Note: the PDK is modified. The flow below ran on IHP SG13G2 with a modified .lib file, in which the cells' delays, pin capacitances and power were randomly rescaled. The results are therefore not those of the original IHP SG13G2. The other PDK files (.lef, .gds, wire RC) are unchanged.

`src/rtl/gear_mode_ctrl.sv`:
```
// -----------------------------------------------------------------------------
// gear_mode_ctrl
//
// P-R-N-D gear selector that feeds the mode seven-segment display driver.
// It debounces the raw shift-up and shift-down pushbuttons. It then steps a
// selector FSM whose state register is the display mode code directly:
// 0 = N, 1 = P, 2 = R, 3 = D.
//
// Optional feature (compile-time macro N_BLINK_EN):
//   When defined, leading_zero blinks while the selector is in N. Its
//   half-period is BLINK_CYCLES clock cycles.
//   When undefined, no blink counter exists and leading_zero is tied low.
//
// Parameters:
//   DEBOUNCE_CYCLES : consecutive stable cycles before a button level is
//                     accepted (minimum 2).
//   BLINK_CYCLES    : half-period of the N blink (minimum 2, N_BLINK_EN only).
//
// Ports:
//   clk          in   system clock, rising edge
//   reset        in   synchronous active-high reset
//   btn_up       in   raw shift-up button (asynchronous), moves toward P
//   btn_down     in   raw shift-down button (asynchronous), moves toward D
//   brake        in   brake pedal pressed (synchronous level)
//   speed_zero   in   vehicle stationary (synchronous level)
//   mode         out  gear code for the display
//   leading_zero out  blanks the '0' digit when high
//   shift_err    out  one-cycle pulse after a rejected shift request
//   state_dbg    out  raw FSM state register, for checkers
//
// Handshake: there is no valid/ready pair in this block. A button press
// becomes a single-cycle event pulse. The FSM consumes that pulse in the
// cycle it is high, and there is no back-pressure.
// -----------------------------------------------------------------------------
module gear_mode_ctrl #(
    parameter int DEBOUNCE_CYCLES = 500000,
    parameter int BLINK_CYCLES    = 25000000
) (
    input  logic       clk,
    input  logic       reset,
    input  logic       btn_up,
    input  logic       btn_down,
    input  logic       brake,
    input  logic       speed_zero,
    output logic [1:0] mode,
    output logic       leading_zero,
    output logic       shift_err,
    output logic [1:0] state_dbg
);

    if (DEBOUNCE_CYCLES < 2) begin : g_bad_debounce
        $error("DEBOUNCE_CYCLES must be at least 2");
    end
    if (BLINK_CYCLES < 2) begin : g_bad_blink
        $error("BLINK_CYCLES must be at least 2");
    end

    localparam int CW = $clog2(DEBOUNCE_CYCLES + 1);

    // Encoding chosen so the state register is the display code itself.
    typedef enum logic [1:0] {
        S_N = 2'd0,
        S_P = 2'd1,
        S_R = 2'd2,
        S_D = 2'd3
    } state_t;

    // Bit 0 = up button, bit 1 = down button.
    logic [1:0]    raw;
    logic [1:0]    sync1_q, sync2_q;
    logic [1:0]    deb_q, deb_d;
    logic [1:0]    deb_prev_q;
    logic [1:0]    evt_q;
    logic [CW-1:0] cnt_q [2];
    logic [CW-1:0] cnt_d [2];

    assign raw = {btn_down, btn_up};

    // The level is accepted on the cycle the mismatch run would reach
    // DEBOUNCE_CYCLES. That cycle updates the level and clears the counter.
    always_comb begin
        for (int i = 0; i < 2; i++) begin
            cnt_d[i] = cnt_q[i];
            deb_d[i] = deb_q[i];
            if (sync2_q[i] == deb_q[i]) begin
                cnt_d[i] = '0;
            end else if (cnt_q[i] == CW'(DEBOUNCE_CYCLES - 1)) begin
                deb_d[i] = sync2_q[i];
                cnt_d[i] = '0;
            end else begin
                cnt_d[i] = cnt_q[i] + 1'b1;
            end
        end
    end

    always_ff @(posedge clk) begin
        if (reset) begin
            sync1_q    <= '0;
            sync2_q    <= '0;
            deb_q      <= '0;
            deb_prev_q <= '0;
            evt_q      <= '0;
            for (int i = 0; i < 2; i++) begin
                cnt_q[i] <= '0;
            end
        end else begin
            sync1_q    <= raw;
            sync2_q    <= sync1_q;
            deb_q      <= deb_d;
            deb_prev_q <= deb_q;
            // Rising edge of the debounced level only, so a release or a
            // long hold produces no further events.
            evt_q      <= deb_q & ~deb_prev_q;
            for (int i = 0; i < 2; i++) begin
                cnt_q[i] <= cnt_d[i];
            end
        end
    end

    // ------------------------------------------------------------------
    // Selector FSM
    // ------------------------------------------------------------------
    state_t state_q, state_d, target;
    logic   err_q, err_d;

    always_comb begin
        state_d = state_q;
        err_d   = 1'b0;
        target  = state_q;
        if (evt_q[0] && evt_q[1]) begin
            // Conflicting requests: neither is honoured.
            err_d = 1'b1;
        end else if (evt_q[0] || evt_q[1]) begin
            if (evt_q[0]) begin
                case (state_q)
                    S_D:     target = S_N;
                    S_N:     target = S_R;
                    S_R:     target = S_P;
                    default: target = state_q;
                endcase
            end else begin
                case (state_q)
                    S_P:     target = S_R;
                    S_R:     target = S_N;
                    S_N:     target = S_D;
                    default: target = state_q;
                endcase
            end
            // A press at a range end has no target and is silently dropped.
            // Interlocks apply only to real moves.
            if (target != state_q) begin
                if (!speed_zero || (state_q == S_P && !brake)) begin
                    err_d = 1'b1;
                end else begin
                    state_d = target;
                end
            end
        end
    end

    always_ff @(posedge clk) begin
        if (reset) begin
            state_q <= S_P;
            err_q   <= 1'b0;
        end else begin
            state_q <= state_d;
            err_q   <= err_d;
        end
    end

    assign mode      = state_q;
    assign state_dbg = state_q;
    assign shift_err = err_q;

`ifdef N_BLINK_EN
    localparam int BW = $clog2(BLINK_CYCLES);

    logic [BW-1:0] blink_q, blink_d;
    logic          lz_q, lz_d;

    // Next state is used so that leading_zero drops on the same edge that
    // the selector leaves N, and the counter restarts cleanly on entry.
    always_comb begin
        blink_d = blink_q;
        lz_d    = lz_q;
        if (state_d != S_N || state_q != S_N) begin
            blink_d = '0;
            lz_d    = 1'b0;
        end else if (blink_q == BW'(BLINK_CYCLES - 1)) begin
            blink_d = '0;
            lz_d    = ~lz_q;
        end else begin
            blink_d = blink_q + 1'b1;
        end
    end

    always_ff @(posedge clk) begin
        if (reset) begin
            blink_q <= '0;
            lz_q    <= 1'b0;
        end else begin
            blink_q <= blink_d;
            lz_q    <= lz_d;
        end
    end

    assign leading_zero = lz_q;
`else
    assign leading_zero = 1'b0;
`endif

endmodule
```
`config.mk`:
```
export PLATFORM = ihp-sg13g2
export DESIGN_NAME = gear_mode_ctrl
export DESIGN_NICKNAME = d
export VERILOG_FILES = /design/src/rtl/gear_mode_ctrl.sv
export SDC_FILE = /design/constraint.sdc
export NUM_CORES = 1
export LEC_CHECK = 0
export BUFFER_PORTS_ARGS = -buffer_cell sg13g2_buf_2
export CORE_ASPECT_RATIO = 1.2
export CORE_MARGIN = 20
export CORE_UTILIZATION = 60
export DETAILED_ROUTE_END_ITERATION = 7
export LIB_FILES = /design/modified/sg13g2_stdcell_typ_1p20V_25C.lib
export MAX_ROUTING_LAYER = Metal4
export PLACE_DENSITY = 0.78
export SLEW_MARGIN = 20
export SYNTH_ARGS = -nofsm -noshare
export SYNTH_HDL_FRONTEND = slang
export SYNTH_SLANG_ARGS = --single-unit
```
`constraint.sdc`:
```
create_clock -name clk -period 1.4 [get_ports clk]
set_input_delay 0.42 -clock clk [delete_from_list [all_inputs] [get_ports clk]]
set_output_delay 0.42 -clock clk [all_outputs]
set_load 0.1 [all_outputs]
```
`ihp-sg13g2_excerpts/config.mk`:
```
# From ihp-sg13g2/config.mk (excerpt)
# A value set with ?= is a default, which the design's own settings replace.
export DONT_USE_CELLS += \
sg13g2_lgcp_1 \
sg13g2_sighold \
sg13g2_slgcp_1 \
sg13g2_dfrbp_2
export CORE_MARGIN ?= 17.5
export PLACE_DENSITY ?= 0.65
export MIN_ROUTING_LAYER    ?= Metal2
export MAX_ROUTING_LAYER    ?= Metal5
```
`ihp-sg13g2_excerpts/tech.lef`:
```
# From ihp-sg13g2/lef/sg13g2_tech.lef (excerpt)
LAYER Metal2
  TYPE ROUTING ;
  DIRECTION VERTICAL ;
  PITCH 0.48 ;
  WIDTH 0.20 ;
END Metal2
LAYER Metal3
  TYPE ROUTING ;
  DIRECTION HORIZONTAL ;
  PITCH 0.42 ;
  WIDTH 0.20 ;
END Metal3
LAYER Metal4
  TYPE ROUTING ;
  DIRECTION VERTICAL ;
  PITCH 0.48 ;
  WIDTH 0.20 ;
END Metal4
LAYER Metal5
  TYPE ROUTING ;
  DIRECTION HORIZONTAL ;
  PITCH 0.42 ;
  WIDTH 0.20 ;
END Metal5
# From ihp-sg13g2/lef/sg13g2_stdcell.lef (excerpt)
SITE CoreSite
  CLASS CORE ;
  SIZE 0.48 BY 3.78 ;
END CoreSite
```
`ihp-sg13g2_excerpts/setRC.tcl`:
```
# From ihp-sg13g2/setRC.tcl (excerpt)
# Resistance in kohm and capacitance in pF, per um of wire. Final timing uses extracted values instead.
set_layer_rc -layer Metal2 -resistance 2.53519E-03 -capacitance 1.69121E-04
set_layer_rc -layer Metal3 -resistance 1.54329E-03 -capacitance 1.82832E-04
set_layer_rc -layer Metal4 -resistance 6.31424E-04 -capacitance 1.66454E-04
set_layer_rc -layer Metal5 -resistance 6.84051E-04 -capacitance 8.57431E-05
set_wire_rc -signal -resistance 2.07259E-03 -capacitance 1.73072E-04
set_wire_rc -clock -resistance 2.48603E-03 -capacitance 1.44812E-04
```
`ihp-sg13g2_excerpts/modified/cells.lib`:
```
/* Modified .lib (not the original IHP SG13G2 values) */
/* An excerpt, not the whole library; the values are the modified ones that the flow read. Cells:
   for some kinds of gate, the type with the most instances after synthesis of run 1. It also covers
   part of the worst setup path after synthesis of run 1. Delay tables are given for some arcs of
   that path, cut to the rows and columns near its slews and loads. The other tables are samples,
   cut to their first index points. Other cells, attributes and tables are omitted. */
/* /design/modified/sg13g2_stdcell_typ_1p20V_25C.lib (modified) */
library (sg13g2_stdcell_typ_1p20V_25C) {
  delay_model : table_lookup;
  capacitive_load_unit (1,pf);
  leakage_power_unit : "1pW";
  time_unit : "1ns";
  voltage_unit : "1V";
  nom_voltage : 1.2;
  power_lut_template (POWER_7x7ds1) {
    variable_1 : input_transition_time;
    variable_2 : total_output_net_capacitance;
  }
  lu_table_template (TIMING_DELAY_7x7ds1) {
    variable_1 : input_net_transition;
    variable_2 : total_output_net_capacitance;
  }
  power_lut_template (passive_POWER_7x1ds1) {
    variable_1 : input_transition_time;
  }
  cell (sg13g2_a21oi_1) {
    area : 9.072;
    cell_leakage_power : 59.528;
    pin (Y) {
      direction : "output";
      function : "!((A1*A2)+B1)";
      timing () {
        related_pin : "A1";
        timing_sense : negative_unate;
        timing_type : combinational;
        cell_rise (TIMING_DELAY_7x7ds1) {
          index_1 ("0.0186, 0.0966, 0.174");
          index_2 ("0.001, 0.0234");
          values ( \
            "0.0347135, 0.13224", \
            "0.0537594, 0.15626", \
            "0.0641851, 0.176454" \
          );
        }
      }
    }
    pin (A1) {
      direction : "input";
      capacitance : 0.00358656;
      rise_capacitance : 0.00355324;
      fall_capacitance : 0.00361988;
    }
    pin (A2) {
      direction : "input";
      capacitance : 0.00362889;
      rise_capacitance : 0.00368403;
      fall_capacitance : 0.00357376;
    }
    pin (B1) {
      direction : "input";
      capacitance : 0.00342517;
      rise_capacitance : 0.00350907;
      fall_capacitance : 0.00334127;
    }
  }
  cell (sg13g2_and2_1) {
    area : 9.072;
    cell_leakage_power : 61.9245;
    pin (X) {
      direction : "output";
      function : "(A*B)";
      timing () {
        related_pin : "A";
        timing_sense : positive_unate;
        timing_type : combinational;
        cell_rise (TIMING_DELAY_7x7ds1) {
          index_1 ("0.0186, 0.0966, 0.174");
          index_2 ("0.001, 0.0234");
          values ( \
            "0.0510491, 0.104013", \
            "0.0758351, 0.129549", \
            "0.0921005, 0.14645" \
          );
        }
      }
    }
    pin (A) {
      direction : "input";
      capacitance : 0.0031782;
      rise_capacitance : 0.00318046;
      fall_capacitance : 0.00317593;
    }
    pin (B) {
      direction : "input";
      capacitance : 0.00317015;
      rise_capacitance : 0.00323687;
      fall_capacitance : 0.00310343;
    }
  }
  cell (sg13g2_buf_1) {
    area : 7.2576;
    cell_leakage_power : 68.3965;
    pin (X) {
      direction : "output";
      function : "A";
      timing () {
        related_pin : "A";
        timing_sense : positive_unate;
        timing_type : combinational;
        cell_rise (TIMING_DELAY_7x7ds1) {
          index_1 ("0.3294, 0.6408, 1.263");
          index_2 ("0.039, 0.0648, 0.108");
          values ( \
            "0.164945, 0.212924, 0.293345", \
            "0.195718, 0.243637, 0.323759", \
            "0.239996, 0.287532, 0.367763" \
          );
        }
      }
    }
    pin (A) {
      direction : "input";
      capacitance : 0.00212759;
      rise_capacitance : 0.00215517;
      fall_capacitance : 0.00210001;
    }
  }
  cell (sg13g2_dfrbpq_1) {
    area : 48.9888;
    cell_leakage_power : 393.097;
    pin (Q) {
      direction : "output";
      function : "IQ";
      timing () {
        related_pin : "CLK";
        timing_sense : non_unate;
        timing_type : rising_edge;
        cell_rise (TIMING_DELAY_7x7ds1) {
          index_1 ("0.0186, 0.0966");
          index_2 ("0.108, 0.18");
          values ( \
            "0.488224, 0.701343", \
            "0.528866, 0.742121" \
          );
        }
      }
    }
    pin (CLK) {
      direction : "input";
      capacitance : 0.00249271;
      rise_capacitance : 0.00267242;
      fall_capacitance : 0.00228306;
      internal_power () {
        rise_power (passive_POWER_7x1ds1) {
          index_1 ("0.0186, 0.0966");
          values ( \
            "0.00784323, 0.00756895" \
          );
        }
      }
    }
    pin (D) {
      direction : "input";
      capacitance : 0.00127766;
      rise_capacitance : 0.00126858;
      fall_capacitance : 0.00128675;
    }
    pin (RESET_B) {
      direction : "input";
      capacitance : 0.00457799;
      rise_capacitance : 0.00458693;
      fall_capacitance : 0.00457054;
    }
    ff (IQ,IQN) {
      clear : "RESET_B'";
      clocked_on : "CLK";
      next_state : "D";
    }
  }
  cell (sg13g2_inv_1) {
    area : 5.4432;
    cell_leakage_power : 30.8716;
    pin (Y) {
      direction : "output";
      function : "!(A)";
      timing () {
        related_pin : "A";
        timing_sense : negative_unate;
        timing_type : combinational;
        cell_rise (TIMING_DELAY_7x7ds1) {
          index_1 ("0.0186, 0.0966, 0.174");
          index_2 ("0.001, 0.0234");
          values ( \
            "0.0193308, 0.0798031", \
            "0.0374434, 0.119736", \
            "0.0464917, 0.151368" \
          );
        }
      }
    }
    pin (A) {
      direction : "input";
      capacitance : 0.00326889;
      rise_capacitance : 0.00332789;
      fall_capacitance : 0.00320991;
    }
  }
  cell (sg13g2_mux2_1) {
    area : 18.144;
    cell_leakage_power : 199.535;
    pin (X) {
      direction : "output";
      function : "(!S*A0)+(S*A1)";
      timing () {
        related_pin : "A0";
        timing_sense : positive_unate;
        timing_type : combinational;
        cell_rise (TIMING_DELAY_7x7ds1) {
          index_1 ("0.0186, 0.0966");
          index_2 ("0.001, 0.0234");
          values ( \
            "0.043547, 0.0824729", \
            "0.0631221, 0.102231" \
          );
        }
      }
    }
    pin (A0) {
      direction : "input";
      capacitance : 0.00336447;
      rise_capacitance : 0.00341584;
      fall_capacitance : 0.00331308;
    }
    pin (A1) {
      direction : "input";
      capacitance : 0.00349038;
      rise_capacitance : 0.00354155;
      fall_capacitance : 0.00343921;
    }
    pin (S) {
      direction : "input";
      capacitance : 0.00611088;
      rise_capacitance : 0.00616687;
      fall_capacitance : 0.00605488;
    }
  }
  cell (sg13g2_nand4_1) {
    area : 10.8864;
    cell_leakage_power : 59.5217;
    pin (Y) {
      direction : "output";
      function : "!(A*B*C*D)";
      timing () {
        related_pin : "A";
        timing_sense : negative_unate;
        timing_type : combinational;
        cell_rise (TIMING_DELAY_7x7ds1) {
          index_1 ("0.0186, 0.0966, 0.174");
          index_2 ("0.001, 0.0234");
          values ( \
            "0.025074, 0.0834922", \
            "0.0483233, 0.123278", \
            "0.0598659, 0.155005" \
          );
        }
      }
    }
    pin (A) {
      direction : "input";
      capacitance : 0.00298587;
      rise_capacitance : 0.00301857;
      fall_capacitance : 0.00295316;
    }
    pin (B) {
      direction : "input";
      capacitance : 0.00313075;
      rise_capacitance : 0.00323126;
      fall_capacitance : 0.00303024;
    }
    pin (C) {
      direction : "input";
      capacitance : 0.00315023;
      rise_capacitance : 0.00326396;
      fall_capacitance : 0.00303651;
    }
    pin (D) {
      direction : "input";
      capacitance : 0.00311931;
      rise_capacitance : 0.00324612;
      fall_capacitance : 0.00299252;
    }
  }
  cell (sg13g2_nor2_1) {
    area : 7.2576;
    cell_leakage_power : 36.4863;
    pin (Y) {
      direction : "output";
      function : "!(A+B)";
      timing () {
        related_pin : "A";
        timing_sense : negative_unate;
        timing_type : combinational;
        cell_rise (TIMING_DELAY_7x7ds1) {
          index_1 ("0.0186, 0.0966, 0.174");
          index_2 ("0.001, 0.0234, 0.039");
          values ( \
            "0.0448843, 0.185021, 0.281085", \
            "0.0702033, 0.218323, 0.314709", \
            "0.0839608, 0.24738, 0.344996" \
          );
        }
      }
      internal_power () {
        related_pin : "B";
        rise_power (POWER_7x7ds1) {
          index_1 ("0.0186, 0.0966, 0.174");
          index_2 ("0.001, 0.0234");
          values ( \
            "0.00152439, 0.00180951", \
            "0.00146746, 0.00163666", \
            "0.00157262, 0.00162156" \
          );
        }
      }
    }
    pin (A) {
      direction : "input";
      capacitance : 0.003588;
      rise_capacitance : 0.00355437;
      fall_capacitance : 0.00362163;
    }
    pin (B) {
      direction : "input";
      capacitance : 0.00344449;
      rise_capacitance : 0.00353147;
      fall_capacitance : 0.0033575;
    }
  }
  cell (sg13g2_o21ai_1) {
    area : 9.072;
    cell_leakage_power : 87.3816;
    pin (Y) {
      direction : "output";
      function : "!((A1+A2)*B1)";
      timing () {
        related_pin : "A1";
        timing_sense : negative_unate;
        timing_type : combinational;
        cell_rise (TIMING_DELAY_7x7ds1) {
          index_1 ("0.0186, 0.0966");
          index_2 ("0.001, 0.0234");
          values ( \
            "0.0594889, 0.199028", \
            "0.08486, 0.227868" \
          );
        }
      }
    }
    pin (A1) {
      direction : "input";
      capacitance : 0.0034727;
      rise_capacitance : 0.00356811;
      fall_capacitance : 0.00337729;
    }
    pin (A2) {
      direction : "input";
      capacitance : 0.00344082;
      rise_capacitance : 0.00363337;
      fall_capacitance : 0.00324827;
    }
    pin (B1) {
      direction : "input";
      capacitance : 0.00330592;
      rise_capacitance : 0.00339861;
      fall_capacitance : 0.00321323;
    }
  }
  cell (sg13g2_or4_1) {
    area : 14.5152;
    cell_leakage_power : 81.9119;
    pin (X) {
      direction : "output";
      function : "(A+B+C+D)";
      timing () {
        related_pin : "A";
        timing_sense : positive_unate;
        timing_type : combinational;
        cell_rise (TIMING_DELAY_7x7ds1) {
          index_1 ("0.0186, 0.0966");
          index_2 ("0.001, 0.0234");
          values ( \
            "0.0641725, 0.130331", \
            "0.105098, 0.171112" \
          );
        }
      }
    }
    pin (A) {
      direction : "input";
      capacitance : 0.00297603;
      rise_capacitance : 0.00299117;
      fall_capacitance : 0.00296088;
    }
    pin (B) {
      direction : "input";
      capacitance : 0.00287172;
      rise_capacitance : 0.00291209;
      fall_capacitance : 0.00283137;
    }
    pin (C) {
      direction : "input";
      capacitance : 0.00283405;
      rise_capacitance : 0.00289268;
      fall_capacitance : 0.00277543;
    }
    pin (D) {
      direction : "input";
      capacitance : 0.00273963;
      rise_capacitance : 0.00285956;
      fall_capacitance : 0.00261971;
    }
  }
  cell (sg13g2_tiehi) {
    area : 7.2576;
    cell_leakage_power : 28.4524;
    pin (L_HI) {
      direction : "output";
      function : "1";
    }
  }
  cell (sg13g2_xnor2_1) {
    area : 14.5152;
    cell_leakage_power : 112.965;
    pin (Y) {
      direction : "output";
      function : "!(A^B)";
      timing () {
        related_pin : "A";
        timing_sense : non_unate;
        timing_type : combinational;
        cell_rise (TIMING_DELAY_7x7ds1) {
          index_1 ("0.0186, 0.0966");
          index_2 ("0.001, 0.0234");
          values ( \
            "0.0359014, 0.123034", \
            "0.0540789, 0.144265" \
          );
        }
      }
      internal_power () {
        related_pin : "B";
        rise_power (POWER_7x7ds1) {
          index_1 ("0.0186, 0.0966");
          index_2 ("0.001, 0.0234");
          values ( \
            "0.0058069, 0.00578277", \
            "0.00556075, 0.00567584" \
          );
        }
      }
    }
    pin (A) {
      direction : "input";
      capacitance : 0.00483474;
      rise_capacitance : 0.00486328;
      fall_capacitance : 0.0048062;
    }
    pin (B) {
      direction : "input";
      capacitance : 0.00437595;
      rise_capacitance : 0.00439426;
      fall_capacitance : 0.00435763;
    }
  }
}
```
Results with the modified .lib:
Cells and area after synthesis of run 1, for the excerpt's cell types
instances and area
  cell type                      count  area (µm²)
  dfrbpq_1                       51     2498.4
  nor2_1                         43     312.1
  xnor2_1                        27     391.9
  nand4_1                        15     163.3
  inv_1                          12     65.3
  buf_1                          11     79.8
  a21oi_1                        8      72.6
  o21ai_1                        8      72.6
  and2_1                         5      45.4
  mux2_1                         4      72.6
  or4_1                          3      43.5
  tiehi                          1      7.3
  types not in the excerpt (15)  80     838.2
  all cells                      268    4663.0

Worst setup path after synthesis of run 1, arc by arc
No wires, ideal clock.

start of the path
  path type = register -> output
  launch clock arrival = 0.0000 ns

arc by arc
  cell type  pins      edges         slew at the input (ns)  output load (pF)  cell delay (ns)
  dfrbpq_1   CLK -> Q  rise -> rise  0.0000                  0.1261            0.5321
  buf_1      A -> X    rise -> rise  0.5511                  0.1000            0.3002

end of the path
  arrival = 0.8322 ns
  data required time = 0.9800 ns
  setup slack = 0.1478 ns

Results with the modified .lib:
==> results of run 1 <==
state kept, by name (all words and copies together), names as in the netlist:
name and flops:
cnt_q 38, deb_prev_q 2, deb_q 2, evt_q 2, mode 2, sync1_q 2, sync2_q 2, shift_err 1
stage by stage:
stage               area [um^2]  setup slack [ps]  std cells  hold slack [ps]  utilization [%]
floorplan                  5026             147.8        318            232.3                -
global placement           5118             278.8        329            235.2            70.38
detailed placement         5118             241.9        329            245.7            70.38
CTS                        5294             233.4        343            254.6            72.80
global route               5294             131.2        343            259.9            72.80
finish                     5294             224.6        343            250.7            72.80
layout by cell type, fill, tap and decap left out, types with 2 or more instances in the layout:
cell type | netlist | layout
dfrbpq_1 | 51 | 51
tiehi | 1 | 51
nor2_1 | 43 | 43
xnor2_1 | 27 | 27
nand4_1 | 15 | 15
nor4_1 | 15 | 15
buf_2 | 3 | 15
buf_1 | 11 | 15
nor2b_1 | 13 | 13
inv_1 | 12 | 12
xor2_1 | 9 | 9
nand3_1 | 9 | 9
buf_4 | 0 | 9
o21ai_1 | 8 | 8
nand2_1 | 8 | 8
a21oi_1 | 8 | 8
nor3_1 | 8 | 8
and2_1 | 5 | 5
mux2_1 | 4 | 4
and4_1 | 3 | 3
or4_1 | 3 | 3
nand2b_1 | 3 | 3
and3_1 | 2 | 2
or3_1 | 2 | 2
nand3b_1 | 2 | 2
metal layers:
| layer | up-vias | part of all wire [%] |
|---|---|---|
| Metal1 | 1052 | - |
| Metal4 | 0 | 4.3 |
| Metal2 | 785 | 56 |
| Metal3 | 48 | 40 |
| Metal5 | - | 0 |
report_power, final:
| part | internal (uW) | switching [uW] |
|---|---|---|
| sequential | 1400 | 2.90 |
| combinational | 9.55 | 34.9 |
| clock | 309 | 292 |
| total | 1720 | 330 |
worst paths after layout:
check / end / slack (ps) / cells past startpoint
min reg2reg: evt_q[1] / 250 / 1
min: evt_q[1] / 250 / 1
max: cnt_q[0][36] / 220 / 4
max reg2reg: cnt_q[0][36] / 220 / 4
logic make-up (layout without fill, tap and decap cells):
group                     count (synthesis)  after routing  share of synthesized area, %
other                                     2             52                        0.3113
xor gates and xnor gates                 36             36                         11.21
DFF                                      51             51                         53.58
AOI/OAI and AO/OA                        17             17                         3.346
muxes                                     4              4                         1.556
buffers and inverters                    26             51                         3.697
and+or+nand+nor                         132            132                         26.30
worst max-delay path, stage by stage, from the launching register on:
cell and delay, ps:
dfrbpq_1 240, nand4_1 230, nor4_2 310, nor2_1 90
nor4_1 150
layout make-up:
class	count	area (um^2)	area share [%]
Timing Repair Buffer	25	199.6	3.770
Clock buffer	14	176.0	3.324
Sequential cell	51	2498	47.19
Inverter	12	65.32	1.234
Tie cell	52	377.4	7.128
Multi-Input combinational cell	189	1978	37.35
==> flow_metrics.env, run 1 <==
export IMPL_outcome="finished clean"
export IMPL_syn_to_final_growth_pct=13.54
export IMPL_syn_cell_area_mm2=0.004663
export IMPL_path_class="register to register"
export IMPL_startpoint="cnt_q[0][30]"
export IMPL_worstPathRequired_ps=1400
export IMPL_io_pins=12
export IMPL_drt_metal2_wl_mm=3.416
export IMPL_initial_core_util_pct=64.12
export IMPL_ant_nets=0
export IMPL_ys_seq_elements=51
export IMPL_critPathLaunchType="register"
export IMPL_dr_pass1_iters=4
export IMPL_port_buffers=10
export IMPL_drive_above_1_share_pct=7.289
export IMPL_wl_metal4_um=261
export IMPL_fin_crit_sh_pct=83.96
export IMPL_grt_busiest_layer="Metal2"
export IMPL_grt_pass1_wl_mm=10.17
export IMPL_rows=24
export IMPL_synth_area_leaders="dfrbpq_1 54%, xnor2_1 8.4%, nor2_1 6.7%"
export IMPL_vias=1885
export IMPL_diodes=0
export IMPL_p_leak_uw=0.08002
export IMPL_synthTopCellsByCount="51 x dfrbpq_1, 43 x nor2_1, 27 x xnor2_1, 15 x nand4_1, 15 x nor4_1"
export IMPL_core_mm2=0.007272
export IMPL_maxSlewHeadroom_pct=89.32
export IMPL_maxSlewViolCount=0
export IMPL_clkSinkCount=51
export IMPL_timing_rr_start="cnt_q[0][30]"
export IMPL_die_h_um=136.6
export IMPL_path_clk_slew_ps=30
export IMPL_cts_hold_buf=0
export IMPL_cts_resized=0
export IMPL_grt_antenna_before_repair=0
export IMPL_synth_cells=268
export IMPL_cap_violations=0
export IMPL_cts_tree="done"
export IMPL_n_tap_cell=0
export IMPL_wl_metal3_mm=2.432
export IMPL_worstMarginPinSlew_ps=267.9
export IMPL_fin_setup_tns_ps=0
export IMPL_root_buffer="buf_4"
export IMPL_clock_latency_ps=140
export IMPL_fillCellCount=328
export IMPL_synth_seq_area_share_pct=53.58
export IMPL_final_hold_viol_count=0
export IMPL_dr_first_iter_drc_count=90
export IMPL_dpl_hpwl_mm=4.548
export IMPL_setup_viol=0
export IMPL_hold_class="register to register"
export IMPL_metal3_usage_pct=7.779
export IMPL_dieArea_mm2=0.01645
export IMPL_grt_ovfl_total=0
export IMPL_cts_setup_buffers=0
export IMPL_cp_end_kind="register"
export IMPL_crit_arrival_ps=1170
export IMPL_rsz0062_at_grt="no"
export IMPL_yosys_area_top_type="dfrbpq_1"
export IMPL_grt_util_all_layers_pct=7.713
export IMPL_fp_dieW_um=120.5
export IMPL_wirelength_mm=6.110
export IMPL_ir_worst_vdd_uv=3126
export IMPL_remaining_drc_errors=0
export IMPL_yosysTopAreaCellShare_pct=53.58
export IMPL_fin_nets=346
export IMPL_worstPathMaxFanout=5
export IMPL_numCtsBuffers=9
export IMPL_total_power_uw=2051
export IMPL_place_congestion=0.5532
export IMPL_grt_pass1_vias=1820
export IMPL_fmaxAchievable_mhz=850.7
export IMPL_power_density_mw_per_mm2=387.3
export IMPL_yosysUniqueCellTypes=27
export IMPL_yosysMostFrequentCell="dfrbpq_1"
export IMPL_synthFlopType="dfrbpq_1"
export IMPL_clk_path_buf_depth=2
export IMPL_fin_crit_ps=1175
export IMPL_detail_route_wl_per_cell_um=17.81
export IMPL_ctsHtreeMaxLevel=3
export IMPL_finClkSkew_ps=2.750
export IMPL_grt_max_degree=9
export IMPL_yosys_warnings=1
export IMPL_drt_vias_per_instance=5.496
export IMPL_drv_fanout=0
export IMPL_worstHoldStart="deb_prev_q[1]"
export IMPL_avgSynthCellArea_um2=17.40
export IMPL_metal4_usage_pct=0.08899
export IMPL_metal2_usage_pct=15.25
(Power assumes the default switching activity.)
==> run 2, diff against run 1 <==
Clock period 1.4 ns to 1.2 ns, I/O delays scaled along.
Results with the modified .lib:
==> flow_metrics.env, run 2 (synthesized netlist as in run 1, its figures left out) <==
export IMPL_outcome="finished clean"
export IMPL_syn_to_final_growth_pct=15.68
export IMPL_fin_ws_ps=99.56
export IMPL_worstPathMaxFanout=7
export IMPL_port_buffers=10
export IMPL_clock_latency_ps=140
export IMPL_grt_pass1_vias=1939
export IMPL_detail_route_wl_per_cell_um=18.95
export IMPL_dpl_hpwl_mm=4.994
export IMPL_numCtsBuffers=9
export IMPL_fin_setup_tns_ps=0
export IMPL_final_hold_viol_count=0
export IMPL_grt_antenna_before_repair=0
export IMPL_p_seq_share_pct=68.4
export IMPL_worstPathRequired_ps=1220
export IMPL_timing_rr_end="cnt_q[0][6]"
export IMPL_grt_busiest_layer="Metal2"
export IMPL_metal2_usage_pct=18.21
export IMPL_timing_rr_start="cnt_q[0][5]"
export IMPL_power_switching_uw=385.2
export IMPL_clkPwrFrac_pct=29.2
export IMPL_fin_crit_ps=1100
export IMPL_drive_above_1_share_pct=8.262
export IMPL_wirelength_mm=6.651
export IMPL_fillCellCount=354
export IMPL_r2r_slack_ps=100
export IMPL_io_pins=12
export IMPL_die_h_um=136.6
export IMPL_power_density_mw_per_mm2=444.3
export IMPL_cp_end_kind="register"
export IMPL_hold_depth=1
export IMPL_ctsHtreeMaxLevel=3
export IMPL_holdPathEnd="evt_q[1]"
export IMPL_r2r_cells=5
export IMPL_grt_util_all_layers_pct=8.601
export IMPL_metal3_usage_pct=7.846
export IMPL_core_mm2=0.007272
export IMPL_combPwrFrac_pct=2.4
export IMPL_final_cell_mix="51 x dfrbpq_1, 51 x tiehi, 43 x nor2_1"
export IMPL_vias=1902
export IMPL_switching_share_pct=16.07
export IMPL_drv_fanout=0
export IMPL_top_register="cnt_q"
export IMPL_drt_vias_per_instance=5.419
export IMPL_clk_path_buf_depth=2
export IMPL_dpl_cell_area_mm2=0.005211
export IMPL_maxSlewViolCount=0
export IMPL_diodes=0
export IMPL_grt_pass1_wl_mm=11.22
export IMPL_place_ws_ps=105.8
export IMPL_p_leak_uw=0.07379
export IMPL_metal4_usage_pct=0
export IMPL_crit_arrival_ps=1120
export IMPL_fin_nets=354
export IMPL_n_tap_cell=0
export IMPL_cts_tree="done"
export IMPL_total_power_uw=2397
export IMPL_ant_nets=0
export IMPL_setup_viol=0
export IMPL_root_buffer="buf_4"
export IMPL_rsz0062_at_grt="no"
export IMPL_fmaxAchievable_mhz=908.7
export IMPL_worstMarginPinSlew_ps=270.4
export IMPL_hold_class="register to register"
export IMPL_largest_reg_flops=38
export IMPL_remaining_drc_errors=0
export IMPL_fp_dieW_um=120.5
export IMPL_grt_max_degree=9
export IMPL_ir_worst_vdd_uv=3714
export IMPL_worstHoldStart="deb_prev_q[1]"
export IMPL_clkSinkCount=51
export IMPL_finClkSkew_ps=3.964
export IMPL_dr_pass1_iters=4
export IMPL_maxSlewHeadroom_pct=89.22
export IMPL_rows=24
export IMPL_critPathLaunchType="register"
export IMPL_p_int_uw=2012
export IMPL_grt_ovfl_total=0
export IMPL_dr_first_iter_drc_count=116
export IMPL_fin_area_mm2=0.005394
export IMPL_fin_crit_sh_pct=91.70
export IMPL_dieArea_mm2=0.01645
export IMPL_initial_core_util_pct=64.12
export IMPL_place_congestion=0.5532
export IMPL_path_clk_slew_ps=30
export IMPL_cap_violations=0
export IMPL_path_class="register to register"
==> run 2: changes by cell type in the layout (fill, tap and decap cells not counted), sizes merged <==
| cell | previous run | this run |
|---|---|---|
| buf | 39 | 47 |
==> run 2: repair_timing <==
action / 4_1_cts / 5_1_grt
hold buffers: 0 / 0
gates resized for setup: 0 / 0
setup buffers: 0 / 1
setup endpoints to repair: 0 / 1
==> run 2: worst max path at each step <==
stage / slack (ps) / endpoint / start / depth (start not counted)
3_5_place_dp: 110 / cnt_q[0][37] / cnt_q[0][21] / 5
5_1_grt: 6 / cnt_q[0][8] / cnt_q[0][5] / 5
2_1_floorplan: 8 / state_dbg[1] / mode[1] / 1
4_1_cts: 90 / cnt_q[0][37] / cnt_q[0][21] / 5
6_report: 100 / cnt_q[0][6] / cnt_q[0][5] / 5
3_3_place_gp: 130 / cnt_q[0][33] / cnt_q[0][20] / 6
==> run 2: area by class of cell <==
class	instances	area (um^2)	area share (%)
flip-flops and latches	51	2498	46.32
tie cells	52	377.4	6.996
inverters	12	65.32	1.211
repair buffers	33	299.4	5.550
clock buffers	14	176.0	3.263
multi-input cells	189	1978	36.66
==> run 2: per-layer routing <==
layer | part of all wire, % | routed length [um] | vias to the layer above
Metal1 | - | - | 1063
Metal2 | 61 | 4047 | 815
Metal3 | 37 | 2455 | 24
Metal4 | 2.2 | 147 | 0
Metal5 | 0 | 0 | -
==> run 2: power by group through the flow <==
stage | Combinational (uW) | Sequential (uW) | Clock (uW)
floorplan | 37.5 | 1650 | 0
global placement | 53.1 | 1650 | 0
detailed placement | 53.7 | 1650 | 0
CTS | 53.9 | 1640 | 722
global route | 64.8 | 1640 | 788
finish | 56.9 | 1640 | 701
==> run 2: stage by stage <==
step	utilization [%]	instances	hold WS (ps)
final	74.18	351	255.6
after global routing	74.18	351	268.4
after CTS	74.08	350	261.6
after detailed placement	71.66	336	245.9
after global placement	71.66	336	236.5
after floorplan	-	318	232.3
==> run 2: worst max-delay path, stage by stage, from the launching register on <==
cell and delay [ps]:
dfrbpq_1 220, nor4_1 180, nand4_1 200, o21ai_1 210, buf_4 120, nor2_1 40
==> run 3, diff against run 2 <==
Settings changed: REMOVE_ABC_BUFFERS from default to 1.
Results with the modified .lib:
==> flow_metrics.env, run 3 (synthesized netlist as in run 1, its figures left out) <==
export IMPL_total_power_uw=2393
export IMPL_dp_cells=337
export IMPL_outcome="finished clean"
export IMPL_n_tap_cell=0
export IMPL_fin_nets=355
export IMPL_drv_fanout=0
export IMPL_diodes=0
export IMPL_fin_area_mm2=0.005362
export IMPL_grt_antenna_before_repair=0
export IMPL_fin_ws_ps=97.87
export IMPL_power_density_mw_per_mm2=446.3
export IMPL_grt_max_degree=9
export IMPL_wirelength_mm=6.345
export IMPL_die_h_um=136.6
export IMPL_worstPathMaxFanout=8
export IMPL_place_congestion=0.5532
export IMPL_initial_core_util_pct=64.12
export IMPL_cp_endpoint="cnt_q[0][1]"
export IMPL_final_cell_mix="51 x dfrbpq_1, 51 x tiehi, 43 x nor2_1"
export IMPL_grt_pass1_wl_mm=10.81
export IMPL_finClkSkew_ps=1.659
export IMPL_grt_util_all_layers_pct=8.388
export IMPL_fillCellCount=333
export IMPL_syn_to_final_growth_pct=14.98
export IMPL_path_class="register to register"
export IMPL_cts_tree="done"
export IMPL_root_buffer="buf_4"
export IMPL_worstPathRequired_ps=1220
export IMPL_drt_vias_per_instance=5.352
export IMPL_clk_path_buf_depth=2
export IMPL_maxSlewHeadroom_pct=89.85
export IMPL_critPathLaunchType="register"
export IMPL_fmaxAchievable_mhz=907.3
export IMPL_r2r_slack_ps=100
export IMPL_r2r_cells=6
export IMPL_ctsHtreeMaxLevel=3
export IMPL_dieArea_mm2=0.01645
export IMPL_cp_end_kind="register"
export IMPL_clock_latency_ps=150
export IMPL_top_register="cnt_q"
export IMPL_final_hold_viol_count=0
export IMPL_io_pins=12
export IMPL_dr_first_iter_drc_count=97
export IMPL_dr_pass1_iters=4
export IMPL_place_ws_ps=101.2
export IMPL_rows=24
export IMPL_numCtsBuffers=9
export IMPL_port_buffers=10
export IMPL_dpl_hpwl_mm=4.823
export IMPL_core_mm2=0.007272
export IMPL_cts_resized=0
export IMPL_whs_ps=247.3
export IMPL_vias=1884
export IMPL_fin_crit_ps=1102
export IMPL_rsz0062_at_grt="no"
export IMPL_maxSlewViolCount=0
export IMPL_setup_viol=0
export IMPL_timing_rr_end="cnt_q[0][1]"
export IMPL_cap_violations=0
export IMPL_clkSinkCount=51
export IMPL_finalNonFillerCells=352
export IMPL_crit_arrival_ps=1130
export IMPL_ir_worst_vdd_uv=3760
export IMPL_fin_crit_sh_pct=91.84
export IMPL_grt_pass1_vias=1906
export IMPL_fp_dieW_um=120.5
export IMPL_hold_class="register to register"
export IMPL_startpoint="cnt_q[0][5]"
export IMPL_p_leak_uw=0.07699
export IMPL_largest_reg_flops=38
export IMPL_remaining_drc_errors=0
export IMPL_drive_above_1_share_pct=7.386
export IMPL_ant_nets=0
export IMPL_worstMarginPinSlew_ps=254.5
export IMPL_grt_ovfl_total=0
export IMPL_detail_route_wl_per_cell_um=18.03
export IMPL_timing_rr_start="cnt_q[0][5]"
export IMPL_dpl_cell_area_mm2=0.005178
export IMPL_path_clk_slew_ps=30
-- run 3: layout make-up --
cell class / instances / area, um^2 / share of cell area [%]
Tie cell: 52 / 377.4 / 7.039
Multi-Input combinational cell: 189 / 1978 / 36.89
Inverter: 12 / 65.32 / 1.218
Clock buffer: 14 / 176.0 / 3.283
Timing Repair Buffer: 34 / 266.7 / 4.975
Sequential cell: 51 / 2498 / 46.60
-- run 3: per-stage QoR --
stage / TNS, ps / util (%)
finish: 0 / 73.73
global route: 0 / 73.73
CTS: 0 / 73.63
detailed placement: 0 / 71.21
global placement: 0 / 71.21
floorplan: -2560 / -
-- run 3: worst min path at each step --
stage / from / end / slack (ps) / cells after the start
finish: deb_prev_q[1] / evt_q[1] / 250 / 1
global route: deb_prev_q[1] / evt_q[1] / 260 / 1
CTS: deb_prev_q[1] / evt_q[1] / 250 / 1
detailed placement: deb_prev_q[1] / evt_q[1] / 240 / 1
global placement: deb_prev_q[1] / evt_q[1] / 230 / 1
floorplan: deb_prev_q[0] / evt_q[0] / 230 / 1
-- run 3: worst max-delay path: stages (launching register included) --
cell,delay [ps]
dfrbpq_1,230
nor4_1,180
nand4_1,220
o21ai_1,130
buf_1,80
buf_2,80
nor2_1,50
-- run 3: per-layer routing --
metal / vias up / track usage (%) / wire length (um)
Metal4: 0 / 0 / 119
Metal5: - / - / 0
Metal3: 33 / 7.846 / 2376
Metal2: 782 / 17.50 / 3849
Metal1: 1069 / - / -
-- run 3: what timing repair did --
item / 4_1_cts / 5_1_grt
setup buffers: 0 / 1
endpoints found under the setup margin: 0 / 5
hold buffers: 0 / 0
-- run 3: report_power, final --
group | switching (uW) | internal, uW
logic | 42.0 | 12.3
registers | 2.27 | 1640
clock network | 340 | 360
